This run uses the ASAP7 PDK with modified .lib files. The gates' delay, capacitance and power values were changed, so the results differ from those of the original ASAP7. The other PDK files (.lef, .gds, wire RC) are unchanged.

==> src/rtl/adc_filter_chain.sv <==
`default_nettype none
// ============================================================================
// Module   : adc_filter_chain
// Brief    : 8-tap low-pass FIR, quarter-wave sine/cosine generator and
//            ADC ready/valid enable unit sharing one clock domain.
// Revision : 1.0 - initial release
// ============================================================================
module adc_filter_chain #(
    parameter int PHASE_DIV   = 1,
    parameter int BUSY_CYCLES = 4
) (
    input  logic              clk,
    input  logic              resetn,
    input  logic [4:0]        data_in,
    output logic [4:0]        data_out,
    output logic signed [4:0] sine_out,
    output logic signed [4:0] cosine_out,
    input  logic              valid_ADC,
    output logic              ready_ADC,
    output logic              sample_strobe
);

    // ------------------------------------------------------------------ FIR
    logic [4:0]  taps_q [8];
    logic [4:0]  data_out_q;
    logic [4:0]  data_out_d;
    logic [10:0] fir_acc;

    function automatic logic [3:0] fir_coef(input int k);
        case (k)
            0, 7:    fir_coef = 4'd1;
            1, 6:    fir_coef = 4'd2;
            2, 5:    fir_coef = 4'd4;
            default: fir_coef = 4'd9;
        endcase
    endfunction

    always_comb begin
        fir_acc = '0;
        for (int k = 0; k < 8; k++) begin
            fir_acc = fir_acc + 11'(fir_coef(k)) * 11'(taps_q[k]);
        end
        data_out_d = (fir_acc[10:5] > 6'd31) ? 5'd31 : fir_acc[9:5];
    end

    always_ff @(posedge clk or negedge resetn) begin
        if (!resetn) begin
            for (int k = 0; k < 8; k++) taps_q[k] <= '0;
            data_out_q <= '0;
        end else begin
            taps_q[0] <= data_in;
            for (int k = 1; k < 8; k++) taps_q[k] <= taps_q[k-1];
            data_out_q <= data_out_d;
        end
    end

    // ------------------------------------------------------------ generator
    logic [15:0]        div_q;
    logic [15:0]        div_d;
    logic [4:0]         phase_q;
    logic [4:0]         phase_d;
    logic signed [4:0]  sine_q;
    logic signed [4:0]  cosine_q;

    function automatic logic [3:0] quarter_mag(input logic [3:0] idx);
        case (idx)
            4'd0:    quarter_mag = 4'd0;
            4'd1:    quarter_mag = 4'd3;
            4'd2:    quarter_mag = 4'd6;
            4'd3:    quarter_mag = 4'd8;
            4'd4:    quarter_mag = 4'd11;
            4'd5:    quarter_mag = 4'd12;
            4'd6:    quarter_mag = 4'd14;
            default: quarter_mag = 4'd15;
        endcase
    endfunction

    // Odd quarters mirror the index, the second half negates the magnitude.
    function automatic logic signed [4:0] sine_lut(input logic [4:0] k);
        logic [3:0] idx;
        logic [4:0] mag;
        idx = k[3] ? (4'd8 - {1'b0, k[2:0]}) : {1'b0, k[2:0]};
        mag = {1'b0, quarter_mag(idx)};
        sine_lut = k[4] ? $signed(-mag) : $signed(mag);
    endfunction

    always_comb begin
        phase_d = phase_q;
        div_d   = div_q + 16'd1;
        if (div_q == 16'(PHASE_DIV - 1)) begin
            div_d   = '0;
            phase_d = phase_q + 5'd1;
        end
    end

    // Outputs are looked up from the next phase so they always match phase_q.
    always_ff @(posedge clk or negedge resetn) begin
        if (!resetn) begin
            div_q    <= '0;
            phase_q  <= '0;
            sine_q   <= 5'sd0;
            cosine_q <= 5'sd15;
        end else begin
            div_q    <= div_d;
            phase_q  <= phase_d;
            sine_q   <= sine_lut(phase_d);
            cosine_q <= sine_lut(phase_d + 5'd8);
        end
    end

    // ---------------------------------------------------------- enable unit
    typedef enum logic {
        ST_READY = 1'b0,
        ST_BUSY  = 1'b1
    } hs_state_t;

    hs_state_t  state_q;
    logic [7:0] busy_cnt_q;
    logic       ready_q;
    logic       strobe_q;

    always_ff @(posedge clk or negedge resetn) begin
        if (!resetn) begin
            state_q    <= ST_READY;
            busy_cnt_q <= '0;
            ready_q    <= 1'b1;
            strobe_q   <= 1'b0;
        end else begin
            strobe_q <= 1'b0;
            case (state_q)
                ST_READY: begin
                    if (valid_ADC) begin
                        state_q    <= ST_BUSY;
                        busy_cnt_q <= 8'(BUSY_CYCLES);
                        ready_q    <= 1'b0;
                        strobe_q   <= 1'b1;
                    end
                end
                default: begin
                    busy_cnt_q <= busy_cnt_q - 8'd1;
                    if (busy_cnt_q <= 8'd1) begin
                        busy_cnt_q <= '0;
                        state_q    <= ST_READY;
                        ready_q    <= 1'b1;
                    end
                end
            endcase
        end
    end

    assign data_out      = data_out_q;
    assign sine_out      = sine_q;
    assign cosine_out    = cosine_q;
    assign ready_ADC     = ready_q;
    assign sample_strobe = strobe_q;

endmodule
`default_nettype wire

==> config.mk <==
export PLATFORM = asap7
export DESIGN_NAME = adc_filter_chain
export DESIGN_NICKNAME = d
export VERILOG_FILES = /design/src/rtl/adc_filter_chain.sv
export SDC_FILE = /design/constraint.sdc
export NUM_CORES = 1
export LEC_CHECK = 0
export ABC_AREA = 1
export BC_NLDM_LIB_FILES = /design/modified/asap7sc7p5t_AO_RVT_FF_nldm_211120.lib /design/modified/asap7sc7p5t_INVBUF_RVT_FF_nldm_220122.lib /design/modified/asap7sc7p5t_OA_RVT_FF_nldm_211120.lib /design/modified/asap7sc7p5t_SIMPLE_RVT_FF_nldm_211120.lib /design/modified/asap7sc7p5t_SEQ_RVT_FF_nldm_220123.lib
export BUFFER_PORTS_ARGS = -buffer_cell BUFx2_ASAP7_75t_R
export CORE_ASPECT_RATIO = 1.2
export CORE_UTILIZATION = 55
export CORNER = BC
export CTS_CLUSTER_SIZE = 12
export DETAILED_ROUTE_END_ITERATION = 10
export PLACE_DENSITY = 0.75
export REMOVE_ABC_BUFFERS = 1
export SKIP_LAST_GASP = 1
export SYNTH_ARGS = -nofsm -noshare
export SYNTH_HDL_FRONTEND = slang
export SYNTH_SLANG_ARGS = --single-unit
export TNS_END_PERCENT = 1
==> constraint.sdc <==
# times in ps, capacitances in fF
create_clock -name clk -period 425 [get_ports clk]
set_clock_uncertainty 15 [all_clocks]
set_input_delay 0 -clock clk [delete_from_list [all_inputs] [get_ports clk]]
set_output_delay 0 -clock clk [all_outputs]
set_load 5 [all_outputs]
==> asap7_excerpts/config.mk <==
# Some lines of asap7/config.mk
# A value set with ?= is a default, which the design's own settings replace.
export DONT_USE_CELLS          = *x1p*_ASAP7* *xp*_ASAP7*
export DONT_USE_CELLS          += SDF* ICG*
export IO_PLACER_H             ?= M4
export IO_PLACER_V             ?= M5
export MIN_ROUTING_LAYER       ?= M2
export MIN_CLK_ROUTING_LAYER   ?= M4
export MAX_ROUTING_LAYER       ?= M7
==> asap7_excerpts/tech.lef <==
# Some lines of asap7/lef/asap7_tech_1x_201209.lef
LAYER M1
  TYPE ROUTING ;
  DIRECTION VERTICAL ;
  PITCH 0.036 ;
  WIDTH 0.018 ;
END M1
LAYER M2
  TYPE ROUTING ;
  DIRECTION HORIZONTAL ;
  WIDTH 0.018 ;
  PITCH 0.045 0.036 ;
END M2
LAYER M3
  TYPE ROUTING ;
  DIRECTION VERTICAL ;
  PITCH 0.036 ;
  WIDTH 0.018 ;
END M3
LAYER M4
  TYPE ROUTING ;
  DIRECTION HORIZONTAL ;
  PITCH 0.048 ;
  WIDTH 0.024 ;
END M4
LAYER M5
  TYPE ROUTING ;
  DIRECTION VERTICAL ;
  PITCH 0.048 ;
  WIDTH 0.024 ;
END M5
LAYER M6
  TYPE ROUTING ;
  DIRECTION HORIZONTAL ;
  PITCH 0.064 ;
  WIDTH 0.032 ;
END M6
LAYER M7
  TYPE ROUTING ;
  DIRECTION VERTICAL ;
  PITCH 0.064 ;
  WIDTH 0.032 ;
  TYPE ROUTING ;
  DIRECTION VERTICAL ;
END M7
# Some lines of asap7/lef/asap7sc7p5t_28_R_1x_220121a.lef
SITE asap7sc7p5t
  CLASS CORE ;
  SIZE 0.054 BY 0.270 ;
END asap7sc7p5t
==> asap7_excerpts/setRC.tcl <==
# Some lines of asap7/setRC.tcl
# Resistance in kohm and capacitance in fF, per um of wire. Final timing uses extracted values instead.
set_layer_rc -layer M2 -resistance 4.62311E-02 -capacitance 1.84542E-01
set_layer_rc -layer M3 -resistance 3.63251E-02 -capacitance 1.53955E-01
set_layer_rc -layer M4 -resistance 2.03083E-02 -capacitance 1.89434E-01
set_layer_rc -layer M5 -resistance 1.93005E-02 -capacitance 1.71593E-01
set_layer_rc -layer M6 -resistance 1.18619E-02 -capacitance 1.76146E-01
set_layer_rc -layer M7 -resistance 1.25311E-02 -capacitance 1.47030E-01
set_wire_rc -signal -resistance 3.23151E-02 -capacitance 1.73323E-01
set_wire_rc -clock -resistance 5.13971E-02 -capacitance 1.44549E-01
==> asap7_excerpts/modified/cells.lib <==
/* modified .lib: these are not the original PDK's values */
/* An excerpt, not the whole library; the values are the modified ones that the flow read. It holds,
   for a selection of cell families, the type with the most total area after synthesis of the first
   run. Some cells of the worst setup path after synthesis of the first run are included. Delay
   tables are given for some arcs of that path, cut to the rows and columns near its slews and
   loads. Further tables are examples, with their first few index points only. Units and nominal
   conditions, the same in each file, are given once. Everything else is left out. */
/* /design/modified/asap7sc7p5t_AO_RVT_FF_nldm_211120.lib (modified) */
library (asap7sc7p5t_AO_RVT_FF_nldm_211120) {
  delay_model : table_lookup;
  capacitive_load_unit (1,ff);
  leakage_power_unit : "1pW";
  time_unit : "1ps";
  voltage_unit : "1V";
  nom_voltage : 0.77;
  lu_table_template (delay_template_7x7_x1) {
    variable_1 : input_net_transition;
    variable_2 : total_output_net_capacitance;
  }
  cell (AO21x1_ASAP7_75t_R) {
    area : 0.08748;
    leakage_power () {
      value : 101.699;
    }
    pin (Y) {
      direction : output;
      function : "(A1 * A2) + (B)";
      max_capacitance : 46.08;
      timing () {
        related_pin : "A1";
        timing_sense : positive_unate;
        timing_type : combinational;
        cell_rise (delay_template_7x7_x1) {
          index_1 ("10, 20");
          index_2 ("0.72, 1.44");
          values ( \
            "13.5772, 15.9192", \
            "15.0714, 17.4562" \
          );
        }
      }
    }
    pin (A1) {
      direction : input;
      capacitance : 0.533207;
      rise_capacitance : 0.533207;
      fall_capacitance : 0.525973;
    }
    pin (A2) {
      direction : input;
      capacitance : 0.545389;
      rise_capacitance : 0.545389;
      fall_capacitance : 0.545241;
    }
    pin (B) {
      direction : input;
      capacitance : 0.545638;
      rise_capacitance : 0.539063;
      fall_capacitance : 0.545638;
    }
  }
}
/* /design/modified/asap7sc7p5t_INVBUF_RVT_FF_nldm_220122.lib (modified) */
library (asap7sc7p5t_INVBUF_RVT_FF_nldm_211120) {
  lu_table_template (delay_template_7x7_x1) {
    variable_1 : input_net_transition;
    variable_2 : total_output_net_capacitance;
  }
  cell (BUFx2_ASAP7_75t_R) {
    area : 0.0729;
    leakage_power () {
      value : 54.7965;
    }
    pin (Y) {
      direction : output;
      function : "A";
      max_capacitance : 92.16;
      timing () {
        related_pin : "A";
        timing_sense : positive_unate;
        timing_type : combinational;
        cell_rise (delay_template_7x7_x1) {
          index_1 ("5, 10, 20");
          index_2 ("1.44, 2.88, 5.76");
          values ( \
            "7.95646, 9.3904, 11.9331", \
            "8.9125, 10.3428, 12.887", \
            "10.6068, 12.0281, 14.5659" \
          );
        }
      }
    }
    pin (A) {
      direction : input;
      capacitance : 0.478945;
      rise_capacitance : 0.478945;
      fall_capacitance : 0.478666;
    }
  }
  cell (INVx1_ASAP7_75t_R) {
    area : 0.04374;
    leakage_power () {
      value : 27.0714;
    }
    pin (Y) {
      direction : output;
      function : "!A";
      max_capacitance : 46.08;
      timing () {
        related_pin : "A";
        timing_sense : negative_unate;
        timing_type : combinational;
        cell_rise (delay_template_7x7_x1) {
          index_1 ("5, 10, 20, 40");
          index_2 ("1.44, 2.88");
          values ( \
            "6.11076, 9.4072", \
            "7.54427, 10.8259", \
            "9.93696, 13.8239", \
            "13.2321, 18.439" \
          );
        }
      }
    }
    pin (A) {
      direction : input;
      capacitance : 0.635856;
      rise_capacitance : 0.635821;
      fall_capacitance : 0.635856;
    }
  }
}
/* /design/modified/asap7sc7p5t_OA_RVT_FF_nldm_211120.lib (modified) */
library (asap7sc7p5t_OA_RVT_FF_nldm_211120) {
  lu_table_template (delay_template_7x7_x1) {
    variable_1 : input_net_transition;
    variable_2 : total_output_net_capacitance;
  }
  cell (OAI21x1_ASAP7_75t_R) {
    area : 0.11664;
    leakage_power () {
      value : 92.4903;
    }
    pin (Y) {
      direction : output;
      function : "(!A1 * !A2) + (!B)";
      max_capacitance : 46.08;
      timing () {
        related_pin : "A2";
        timing_sense : negative_unate;
        timing_type : combinational;
        cell_rise (delay_template_7x7_x1) {
          index_1 ("5, 10, 20");
          index_2 ("1.44, 2.88");
          values ( \
            "5.98525, 8.31228", \
            "6.74194, 9.07931", \
            "8.06261, 10.5895" \
          );
        }
      }
    }
    pin (A1) {
      direction : input;
      capacitance : 1.05333;
      rise_capacitance : 1.05333;
      fall_capacitance : 1.04118;
    }
    pin (A2) {
      direction : input;
      capacitance : 0.917082;
      rise_capacitance : 0.915968;
      fall_capacitance : 0.917082;
    }
    pin (B) {
      direction : input;
      capacitance : 1.17206;
      rise_capacitance : 1.17153;
      fall_capacitance : 1.17206;
    }
  }
}
/* /design/modified/asap7sc7p5t_SIMPLE_RVT_FF_nldm_211120.lib (modified) */
library (asap7sc7p5t_SIMPLE_RVT_FF_nldm_250407) {
  lu_table_template (delay_template_7x7) {
    variable_1 : input_net_transition;
    variable_2 : total_output_net_capacitance;
  }
  power_lut_template (power_template_7x7) {
    variable_1 : input_transition_time;
    variable_2 : total_output_net_capacitance;
  }
  cell (AND2x2_ASAP7_75t_R) {
    area : 0.08748;
    cell_leakage_power : 72.1977;
    leakage_power () {
      value : 72.1977;
    }
    pin (Y) {
      direction : output;
      function : "(A * B)";
      max_capacitance : 92.16;
      timing () {
        related_pin : "A";
        timing_sense : positive_unate;
        timing_type : combinational;
        cell_fall (delay_template_7x7) {
          index_1 ("10, 20");
          index_2 ("1.44, 2.88, 5.76");
          values ( \
            "12.6971, 14.4345, 17.3911", \
            "15.2581, 16.9963, 19.9561" \
          );
        }
      }
    }
    pin (A) {
      direction : input;
      capacitance : 0.475043;
      rise_capacitance : 0.475043;
      fall_capacitance : 0.465558;
    }
    pin (B) {
      direction : input;
      capacitance : 0.484689;
      rise_capacitance : 0.483957;
      fall_capacitance : 0.484689;
    }
  }
  cell (FAx1_ASAP7_75t_R) {
    area : 0.20412;
    cell_leakage_power : 107.618;
    leakage_power () {
      value : 107.618;
    }
    pin (CON) {
      direction : output;
      function : "(!A * !B) + (!A * !CI) + (!B * !CI)";
      max_capacitance : 46.08;
      internal_power () {
        related_pin : "CI";
        rise_power (power_template_7x7) {
          index_1 ("5, 10");
          index_2 ("0.72, 1.44, 2.88");
          values ( \
            "0.422847, 0.425759, 0.427904", \
            "0.416624, 0.421191, 0.425135" \
          );
        }
      }
    }
    pin (SN) {
      direction : output;
      function : "(A * B * !CI) + (A * !B * CI) + (!A * B * CI) + (!A * !B * !CI)";
      max_capacitance : 46.08;
      timing () {
        related_pin : "CI";
        timing_sense : non_unate;
        timing_type : combinational;
        cell_fall (delay_template_7x7) {
          index_1 ("20, 40");
          index_2 ("0.72, 1.44");
          values ( \
            "27.4735, 35.8244", \
            "32.1728, 41.0442" \
          );
        }
      }
    }
    pin (A) {
      direction : input;
      capacitance : 1.83895;
      rise_capacitance : 1.83895;
      fall_capacitance : 1.83726;
    }
    pin (B) {
      direction : input;
      capacitance : 2.01778;
      rise_capacitance : 2.01484;
      fall_capacitance : 2.01778;
    }
    pin (CI) {
      direction : input;
      capacitance : 1.48616;
      rise_capacitance : 1.48414;
      fall_capacitance : 1.48616;
    }
  }
  cell (NAND2x1_ASAP7_75t_R) {
    area : 0.08748;
    cell_leakage_power : 58.4182;
    leakage_power () {
      value : 58.4182;
    }
    pin (Y) {
      direction : output;
      function : "(!A) + (!B)";
      max_capacitance : 46.08;
      timing () {
        related_pin : "A";
        timing_sense : negative_unate;
        timing_type : combinational;
        cell_rise (delay_template_7x7) {
          index_1 ("5, 10, 20");
          index_2 ("0.72, 1.44");
          values ( \
            "7.91004, 9.95234", \
            "9.58186, 11.6364", \
            "12.5402, 14.9847" \
          );
        }
      }
    }
    pin (A) {
      direction : input;
      capacitance : 0.960292;
      rise_capacitance : 0.960292;
      fall_capacitance : 0.930326;
    }
    pin (B) {
      direction : input;
      capacitance : 0.961689;
      rise_capacitance : 0.960257;
      fall_capacitance : 0.961689;
    }
  }
  cell (NOR2x1_ASAP7_75t_R) {
    area : 0.08748;
    cell_leakage_power : 60.5522;
    leakage_power () {
      value : 60.5522;
    }
    pin (Y) {
      direction : output;
      function : "(!A * !B)";
      max_capacitance : 46.08;
      timing () {
        related_pin : "B";
        timing_sense : negative_unate;
        timing_type : combinational;
        cell_rise (delay_template_7x7) {
          index_1 ("5, 10");
          index_2 ("0.72, 1.44, 2.88");
          values ( \
            "5.01735, 6.66572, 9.84488", \
            "6.17463, 7.92128, 11.1264" \
          );
        }
      }
    }
    pin (A) {
      direction : input;
      capacitance : 1.00228;
      rise_capacitance : 0.96853;
      fall_capacitance : 1.00228;
    }
    pin (B) {
      direction : input;
      capacitance : 1.01585;
      rise_capacitance : 1.01585;
      fall_capacitance : 1.01405;
    }
  }
  cell (OR2x6_ASAP7_75t_R) {
    area : 0.17496;
    cell_leakage_power : 184.705;
    leakage_power () {
      value : 184.705;
    }
    pin (Y) {
      direction : output;
      function : "(A) + (B)";
      max_capacitance : 184.32;
      timing () {
        related_pin : "A";
        timing_sense : positive_unate;
        timing_type : combinational;
        cell_rise (delay_template_7x7) {
          index_1 ("5, 10");
          index_2 ("2.88, 5.76");
          values ( \
            "12.5319, 14.1313", \
            "13.8468, 15.4426" \
          );
        }
      }
    }
    pin (A) {
      direction : input;
      capacitance : 1.11296;
      rise_capacitance : 1.11296;
      fall_capacitance : 1.11205;
    }
    pin (B) {
      direction : input;
      capacitance : 1.10821;
      rise_capacitance : 1.08337;
      fall_capacitance : 1.10821;
    }
  }
  cell (TIEHIx1_ASAP7_75t_R) {
    area : 0.04374;
    cell_leakage_power : 0.717822;
    leakage_power () {
      value : 0.717822;
    }
    pin (H) {
      direction : output;
      function : "1";
    }
  }
  cell (XOR2x2_ASAP7_75t_R) {
    area : 0.16038;
    cell_leakage_power : 143.525;
    leakage_power () {
      value : 143.525;
    }
    pin (Y) {
      direction : output;
      function : "(A * !B) + (!A * B)";
      max_capacitance : 92.16;
      timing () {
        related_pin : "A";
        timing_sense : non_unate;
        timing_type : combinational;
        cell_rise (delay_template_7x7) {
          index_1 ("5, 10, 20");
          index_2 ("1.44, 2.88");
          values ( \
            "25.818, 28.7075", \
            "27.458, 30.3521", \
            "30.3102, 33.2067" \
          );
        }
      }
      internal_power () {
        related_pin : "B";
        rise_power (power_template_7x7) {
          index_1 ("5, 10");
          index_2 ("1.44, 2.88, 5.76");
          values ( \
            "1.41772, 1.43252, 1.45695", \
            "1.40429, 1.42209, 1.44142" \
          );
        }
      }
    }
    pin (A) {
      direction : input;
      capacitance : 0.965951;
      rise_capacitance : 0.891157;
      fall_capacitance : 0.965951;
    }
    pin (B) {
      direction : input;
      capacitance : 1.04929;
      rise_capacitance : 1.04929;
      fall_capacitance : 1.04294;
    }
  }
}
/* /design/modified/asap7sc7p5t_SEQ_RVT_FF_nldm_220123.lib (modified) */
library (asap7sc7p5t_SEQ_RVT_FF_nldm_220123) {
  lu_table_template (delay_template_7x7) {
    variable_1 : input_net_transition;
    variable_2 : total_output_net_capacitance;
  }
  power_lut_template (passive_power_template_7x1) {
    variable_1 : input_transition_time;
  }
  cell (DFFASRHQNx1_ASAP7_75t_R) {
    area : 0.37908;
    leakage_power () {
      value : 236.432;
    }
    pin (QN) {
      direction : output;
      function : "IQN";
      max_capacitance : 46.08;
      timing () {
        related_pin : "CLK";
        timing_sense : non_unate;
        timing_type : rising_edge;
        cell_fall (delay_template_7x7) {
          index_1 ("5, 10");
          index_2 ("1.44, 2.88, 5.76");
          values ( \
            "37.6099, 43.4836, 52.4426", \
            "39.0394, 44.9139, 53.8702" \
          );
        }
      }
    }
    pin (CLK) {
      direction : input;
      capacitance : 0.543404;
      rise_capacitance : 0.543404;
      fall_capacitance : 0.543195;
      internal_power () {
        when : "(!D * !RESETN * !SETN * !QN)";
        rise_power (passive_power_template_7x1) {
          index_1 ("5, 10, 20");
          values ( \
            "0.28098, 0.276914, 0.272976" \
          );
        }
      }
    }
    pin (D) {
      direction : input;
      capacitance : 0.673303;
      rise_capacitance : 0.673303;
      fall_capacitance : 0.670152;
    }
    pin (RESETN) {
      direction : input;
      capacitance : 0.867142;
      rise_capacitance : 0.867142;
      fall_capacitance : 0.864327;
    }
    pin (SETN) {
      direction : input;
      capacitance : 1.25762;
      rise_capacitance : 1.25508;
      fall_capacitance : 1.25762;
    }
    ff (IQN,IQNN) {
      clear : "!SETN";
      clocked_on : "CLK";
      next_state : "!D";
      preset : "!RESETN";
    }
  }
}
# results with the modified .lib
# The excerpt's cells in the synthesized netlist of the first run
# synth_cell_usage
lib_cell	n	area_um2
DFFASRHQNx1	87	32.980
FAx1	33	6.736
XOR2x2	37	5.934
INVx1	134	5.861
NOR2x1	39	3.412
NAND2x1	34	2.974
OAI21x1	23	2.683
AND2x2	18	1.575
AO21x1	13	1.137
BUFx2	6	0.437
OR2x6	1	0.175
TIEHIx1	1	0.044
types not in the excerpt (21)	78	9.317
total	504	73.264

# Worst setup path after synthesis of the first run, arc by arc
# No wires, ideal clock.
# synth_path_start
kind	reg2reg
launch_clock_arrival_ps	0.0
# synth_path_arcs
lib_cell	pins	edges	in_slew_ps	fanout	output_load_fF	cell_delay_ps
DFFASRHQNx1	CLK->QN	rise->fall	0.0	2	2.65	41.1
FAx1	B->CON	fall->rise	23.8	2	1.53	22.3
FAx1	CON->SN	rise->fall	31.3	1	0.64	11.0
INVx1	A->Y	fall->rise	18.7	1	1.48	9.7
FAx1	CI->CON	rise->fall	11.9	1	1.84	16.0
FAx1	CON->SN	fall->rise	28.4	1	0.64	12.6
INVx1	A->Y	rise->fall	23.4	1	1.49	9.3
FAx1	CI->SN	fall->rise	11.2	1	1.48	32.8
FAx1	CI->SN	rise->fall	34.3	1	0.64	29.8
INVx1	A->Y	fall->rise	20.8	1	2.01	11.6
FAx1	B->SN	rise->rise	14.7	1	1.48	32.7
FAx1	CI->SN	rise->fall	34.3	2	1.16	36.2
INVx1	A->Y	fall->rise	26.1	2	1.59	11.4
AO21x1	A1->Y	rise->rise	13.9	1	0.64	13.9
INVx1	A->Y	rise->fall	8.2	1	0.37	3.9
OA211x2	C->Y	fall->fall	3.9	2	1.46	16.9
OAI21x1	A2->Y	fall->rise	7.1	2	1.91	7.1
NOR2x1	B->Y	rise->fall	10.8	1	0.55	5.7
AO21x1	B->Y	fall->fall	7.2	2	1.48	18.3
AND2x2	A->Y	fall->fall	11.1	1	1.01	12.5
NOR2x1	B->Y	fall->rise	4.8	1	0.67	4.9
# synth_path_end
t_arrival_ps	359.6
required_time_ps	396.4
setup_slack_ps	36.8

# results with the modified .lib
==> impl_results.md, run 1 <==
- Least-Margin Pin Slew: 85.9 ps
- Max frequency: about 2400 MHz
- CTS tree: built
- Status: finished clean
- Hpwl dp: just under 800 µm
- CTS clk-pin slew, worst paths: ~13 ps
- Share of cells above drive strength 1: slightly below 30%
- Clock sink total: 87
- Slowest stage delay, CP: approximately 45 ps
- Crit-path cells: FAx1 -> INVx1 -> FAx1 -> INVx1 -> FAx1 -> FAx1 -> INVx1 -> FAx1 -> FAx1 -> BUFx3 -> INVx1 -> AO21x1 -> INVx1 -> OA211x2 -> OAI21x1 -> NOR2x1 -> AO21x1 -> AND2x2 -> NOR2x1
- Congestion Overflow GR: 0
- Non-filler instance count after layout: approximately 780
- Clock root buffer master: BUFx4
- Total track usage: just under 8%
- Area of the multi-input gates: approximately 33 µm²
- Drt first pass iters: 5
- Synth top area cells: DFFASRHQNx1, FAx1, XOR2x2
- Die Y: roughly 15 µm
- Routability cong.: between 0.5 and 0.6
- Slew headroom: 73.1%
- Sequential cell area: 33.0 µm²
- Yosys top cell area share: between 40 and 50%
- Final worst path period share: between 90% and 100%
- # rows: between 40 and 50
- Worst Hold Class: input port to flop
- Post-DP Area: between 80 and 90 µm²
- CP max FO: 2
- Synth Flop Type: DFFASRHQNx1
- Sequential share of the synthesized area: a little under half
- Setup TNS: 0 ps
- Required @ worst endpoint: 428 ps
- H-tree depth: 3
- Routed vias: roughly 4,300
- Die area: approximately 180 µm²
- Peak supply drop: 13.8 mV
- Final ANT Viol Nets: 0
- Routed WL: 1.04 mm
- Post-synth top area cell: DFFASRHQNx1
- Initial Util: 56.3%
- Worst Setup Path Type: flop to flop
- RSZ-0062 raised after global routing: true
- Core Box Area: roughly 130 µm²
- Starting DRT DRC Count: between 100 and 150
- Die Wd: approximately 13 µm
- # DRC: 0
- Design Power: approximately 1.2 mW
- Min Tclk post-route: 415 ps
- Io pins: 25
- Most common cell on crit path: FAx1
- Vias in the first global route: approximately 4,300
- Clock buffer depth: 2
- Yosys cell types: 33
- Pins Over Slew Limit: 0
- Yosys warning total: 1
- Leak: 44.3 nW
- First-pass GRT wire length: about 1.8 mm
- Critical path launch point type: flop
- Final setup viols: 0
- Average via count per standard cell: approximately 5.5
- Layout fillers: ~650
- Area delta synth->final: 19.9%
- Fin. Hold Viols: 0
- Clock latency on the worst-skew pair: between 20 and 30 ps
- Pin count of the biggest net entering global routing: 88
- Asr flop ratio synth: 100%
- Setup WS pre-CTS: between 10 and 15 ps
- Wire length per cell: between 1 and 1.5 µm
- Synth Instances: ~500
- N_diodes: 0
- CP arrival: around 420 ps
- Number of synthesized register bits: 87
- Count of max-cap constraint violations: 0
- Port Buffers: 24
- Nets: ~700
- TritonCTS buffer count: 9
- CP endpoint kind: flop
- Design Area, Final: just under 90 µm²
- PwrDens: between 10,000 and 15,000 nW/µm²
- Placed insts: about 700
- Setup ws final: 10.4 ps
- Avg Synthesized Cell Area: roughly 0.15 µm²
- CP max-delay cell: DFFASRHQNx1
- Post-Syn Area: 73.3 µm²
==> critical path: cells and delay by family, from the launching register on <==
family	cells	cell delay [ps]
buf+inv	6	54
compound gates	4	57
flops	1	45
simple gates	3	24
fa+ha+maj	6	207
==> cells by family (layout without fill, tap and decap cells) <==
kind of cell               count (synthesis)  count (layout)  share of synthesized area (%)
buffers and inverters                    147             241                           9.23
other                                      1              87                         0.0597
DFF                                       87              87                           45.0
xor gates and xnor gates                  44              44                           9.63
adders and majority gates                 33              33                           9.19
AOI/OAI and AO/OA                         56              56                           8.54
and+or+nand+nor                          136             136                           18.3
==> timing repair <==
action	4_1_cts	5_1_grt
setup buffers	0	2
resized for setup	0	0
hold buffers	47	7
setup endpoints to repair	0	4
endpoints found under the hold margin	37	38
==> placed cells by master (no fill, tap or decap), types with 13 or more instances in the layout <==
cell,n
AND2x2,18
AND3x1,16
AO21x1,13
BUFx2,78
DFFASRHQNx1,87
FAx1,33
INVx1,134
NAND2x1,34
NOR2x1,39
OAI21x1,23
TIEHIx1,87
XOR2x2,37
==> power breakdown <==
group          switching (mW)  internal [mW]
Sequential             0.0255          0.251
Clock                   0.113         0.0680
Combinational           0.372          0.324
==> through the flow <==
stage / hold WS [ps] / util, %
after global routing: 2.48 / 67.5
after detailed placement: -17.4 / 62.5
after floorplan: -39.0 / -
final: 2.34 / 67.5
after global placement: -17.3 / 62.5
after CTS: 0.313 / 66.7
==> area by class of cell <==
cell class                 instances  share of cell area, %
tap                               92                   3.05
clock inverter                     4                  0.680
tie                               87                   4.33
inverter                         141                   7.20
sequential                        87                   37.5
multi-input combinational        269                   38.1
clock buffer                      11                   1.64
timing repair buffer              85                   7.44
==> final timing paths <==
kind | startpoint | end | slack (ps) | cells past startpoint
setup / recovery | taps_q[8] | data_out[3] | 10 | 19
min in group asynchronous | resetn | sine_out[2] | 4 | 9
hold / removal | valid_ADC | state_q | 2 | 8
hold reg to reg | taps_q[25] | taps_q[20] | 16 | 1
setup reg to reg | taps_q[8] | data_out[3] | 10 | 19
max in group asynchronous | resetn | ready_ADC | 341 | 9
==> synth_stat cells (7+ instances only) <==
library cell / instances
AND3x1: 16
DFFASRHQNx1: 87
NAND2x2: 11
AO21x1: 13
INVx1: 134
AND2x2: 18
FAx1: 33
OAI21x1: 23
XOR2x2: 37
XNOR2x2: 7
NAND2x1: 34
NOR2x2: 7
NOR2x1: 39
==> routing by layer <==
| layer | up-vias | wire length [µm] | global-route usage [%] |
|---|---|---|---|
| M2 | 2396 | 328 | 15.4 |
| M6 | 0 | 0 | 0 |
| M5 | 0 | 30 | 2.22 |
| M4 | 30 | 73 | 2.03 |
| M1 | 1660 | - | - |
| M3 | 168 | 606 | 17.7 |
| M7 | - | 0 | 0 |
==> flip-flops by register name, indices dropped and copies added (netlist names) <==
register and flops:
busy_cnt_q 8, cosine_out 5, data_out 5, div_q 16
phase_q 5, ready_ADC 1, sample_strobe 1, sine_out 5
state_q 1, taps_q 40
Power figures use the tool's default switching activity.
==> inputs of run 2 (changes only) <==
--- a/config.mk
+++ b/config.mk
@@ -11,6 +11,7 @@
 export CORE_ASPECT_RATIO = 1.2
 export CORE_UTILIZATION = 55
 export CORNER = BC
+export CTS_BUF_LIST = BUFx8_ASAP7_75t_R
 export CTS_CLUSTER_SIZE = 12
 export DETAILED_ROUTE_END_ITERATION = 10
 export PLACE_DENSITY = 0.75
# results with the modified .lib
==> run 2 against run 1 <==
Against the previous run: worst setup slack improved by 3.4 ps; fmax rose by 0.83%; sequential power barely moved; register-to-register slack improved by 3 ps; total power rose by 1.1%; critical path depth did not move; non-clock buffer count fell by 7; flip-flop and latch count did not move; first-iteration DRC count rose by 15%; die area did not move; critical path type unchanged; critical endpoint unchanged.
==> impl_results.md, run 2 (synthesis results as in run 1) <==
- Count of max-cap constraint violations: 0 (unchanged)
- Post-DP Area: 81.4 µm² (unchanged)
- Required @ worst endpoint: 423 ps (was 428 ps)
- Slew headroom: 71.8% (was 73.1%)
- Clock latency on the worst-skew pair: 25 ps (was 29 ps)
- Setup TNS: 0 ps (unchanged)
- N_diodes: 0 (unchanged)
- Most frequent cells in the layout: INVx1, DFFASRHQNx1, TIEHIx1 (unchanged)
- WL M4: 67 µm (was 73 µm)
- Final setup viols: 0 (unchanged)
- Final worst path period share: 96.8% (was 97.6%)
- Clock buffer depth: 2 (unchanged)
- Io pins: 25 (unchanged)
- Starting DRT DRC Count: 148 (was 129)
- Critical path launch point type: flop (unchanged)
- # rows: 46 (unchanged)
- R2R setup slack: 14 ps (was 10 ps)
- Min Tclk post-route: 411 ps (was 415 ps)
- Congestion Overflow GR: 0 (unchanged)
- Fin. Hold Viols: 0 (unchanged)
- Worst Setup Path Type: flop to flop (unchanged)
- PostCTS Resize Cnt: 0 (unchanged)
- Design Area, Final: 87.6 µm² (was 87.8 µm²)
- CP max-delay cell: DFFASRHQNx1 (unchanged)
- Commonest non-fill, non-tap cell in the layout: INVx1 (unchanged)
- Final ANT Viol Nets: 0 (unchanged)
- Largest regs: taps_q: 40 flops, div_q: 16 flops, busy_cnt_q: 8 flops (unchanged)
- CP max FO: 2 (unchanged)
- Least-Margin Pin Slew: 90.2 ps (was 85.9 ps)
- Largest reg by FF count: taps_q (unchanged)
- Routed WL: 1.03 mm (was 1.04 mm)
- CTS tree: built (unchanged)
- Hpwl dp: 788 µm (unchanged)
- Share of cells above drive strength 1: 28.4% (was 29.2%)
- CTS clk-pin slew, worst paths: 9 ps (was 13 ps)
- Die Y: 14.6 µm (unchanged)
- Wire length per cell: 1.34 µm (about the same)
- Clock root buffer master: BUFx8 (was BUFx4)
- RSZ-0062 raised after global routing: true (unchanged)
- Die area: 184 µm² (unchanged)
- Worst Reg-to-Reg Cells: 19 (unchanged)
- Routed vias: 4,238 (was 4,254)
- Slowest stage delay, CP: 45 ps (about the same)
- Port Buffers: 24 (unchanged)
- Clock sink total: 87 (unchanged)
- Crit-path cells: FAx1 -> INVx1 -> FAx1 -> INVx1 -> FAx1 -> FAx1 -> INVx1 -> FAx1 -> FAx1 -> BUFx3 -> INVx1 -> AO21x1 -> INVx1 -> OA211x2 -> OAI21x1 -> NOR2x1 -> AO21x1 -> AND2x2 -> NOR2x1 (unchanged)
- Initial Util: 56.3% (unchanged)
- Worst r2r src: taps_q[12] (was taps_q[8])
- Leak: 44.3 nW (about the same)
- Largest register FFs: 40 (unchanged)
- CP endpoint kind: flop (unchanged)
- Die Wd: 12.5 µm (unchanged)
- Nets: 714 (was 721)
- FF-to-FF End: data_out[3] (unchanged)
- First-pass GRT wire length: 1.81 mm (was 1.83 mm)
- Worst hold margin: 1.99 ps (was 2.34 ps)
- Pin count of the biggest net entering global routing: 88 (unchanged)
- Worst Hold Class: input port to asynchronous set/reset pin (was input port to flop)
- # DRC: 0 (unchanged)
- H-tree depth: 3 (unchanged)
- CP arrival: 409 ps (was 417 ps)
- Most common cell on crit path: FAx1 (unchanged)
- WL M3: 604 µm (was 606 µm)
- Vias in the first global route: 4,240 (was 4,251)
- PwrDens: 13,300 nW/µm² (was 13,100 nW/µm²)
- TritonCTS buffer count: 9 (unchanged)
- Final core area utilization: 67.3% (was 67.5%)
- Status: finished clean (unchanged)
- M2 WL: 326 µm (was 328 µm)
- Core Box Area: 130 µm² (unchanged)
- Pins Over Slew Limit: 0 (unchanged)
- Total track usage: 7.66% (was 7.71%)
- Area delta synth->final: 19.5% (was 19.9%)
- Max frequency: 2430 MHz (was 2410 MHz)
- Peak supply drop: 13.8 mV (about the same)
- Average via count per standard cell: 5.51 (was 5.48)
- Drt first pass iters: 2 (was 5)
- Routability cong.: 0.545 (unchanged)
## run 2: cell count changes in the layout (fill, tap and decap cells not counted)
cell / previous run / this run
BUFx4: 9 / 0
BUFx8: 0 / 9
BUFx2: 78 / 72
BUFx3: 7 / 5
BUFx24: 1 / 0
INVx1: 134 / 135
INVx4: 1 / 2
## run 2: metal layers
metal,global-route usage [%],vias to the layer above,share of wire (%)
M1,-,1645,-
M2,15.2,2401,32
M3,17.7,160,59
M4,1.58,32,6.5
M5,2.56,0,3.1
M6,0,0,0
M7,0,-,0
## run 2: area by class of cell
| type | instances | area (µm²) |
|---|---|---|
| clock buffers | 9 | 1.57 |
| inverters | 141 | 6.33 |
| fillers | 665 | 42.5 |
| tie cells | 87 | 3.81 |
| well taps | 92 | 2.68 |
| clock inverters | 6 | 0.729 |
| multi-input cells | 269 | 33.5 |
| repair buffers | 78 | 6.01 |
| flip-flops and latches | 87 | 33.0 |
## run 2: where the power goes
part / internal [mW] / leakage, nW / total (mW) / switching [mW]
clock: 0.0764 / 1.18 / 0.193 / 0.117
combinational: 0.323 / 30.7 / 0.695 / 0.372
sequential: 0.252 / 12.4 / 0.277 / 0.0256
## run 2: metrics by stage
stage / setup slack [ps] / power [mW] / std cells
final: 13.8 / 1.17 / 769
after global routing: -2.77 / 1.22 / 769
after detailed placement: 11.5 / 0.963 / 704
after CTS: 10.3 / 1.16 / 761
after floorplan: 36.8 / 0.900 / 584
after global placement: 23.1 / 0.951 / 704
## run 2: how the worst max path moves through the flow
stage	from	to
after detailed placement	taps_q[12]	data_out[3]
after floorplan	taps_q[12]	data_out[3]
after CTS	taps_q[12]	data_out[3]
final	taps_q[12]	data_out[3]
after global placement	taps_q[12]	data_out[2]
after global routing	taps_q[12]	data_out[2]
## run 2: critical path, delay by kind of cell (launching register included)
kind	cells	cell delay, ps
adder cells (fa/ha/maj)	6	205
AO/OA/AOI/OAI	4	57
buffers and inverters	6	53
flip-flops	1	45
AND/OR/NAND/NOR	3	24
## run 2: timing repair
item                                   CTS  global route
setup endpoints to repair                0             4
setup buffers                            0             1
endpoints found under the hold margin   16            38
hold buffers                            42             6
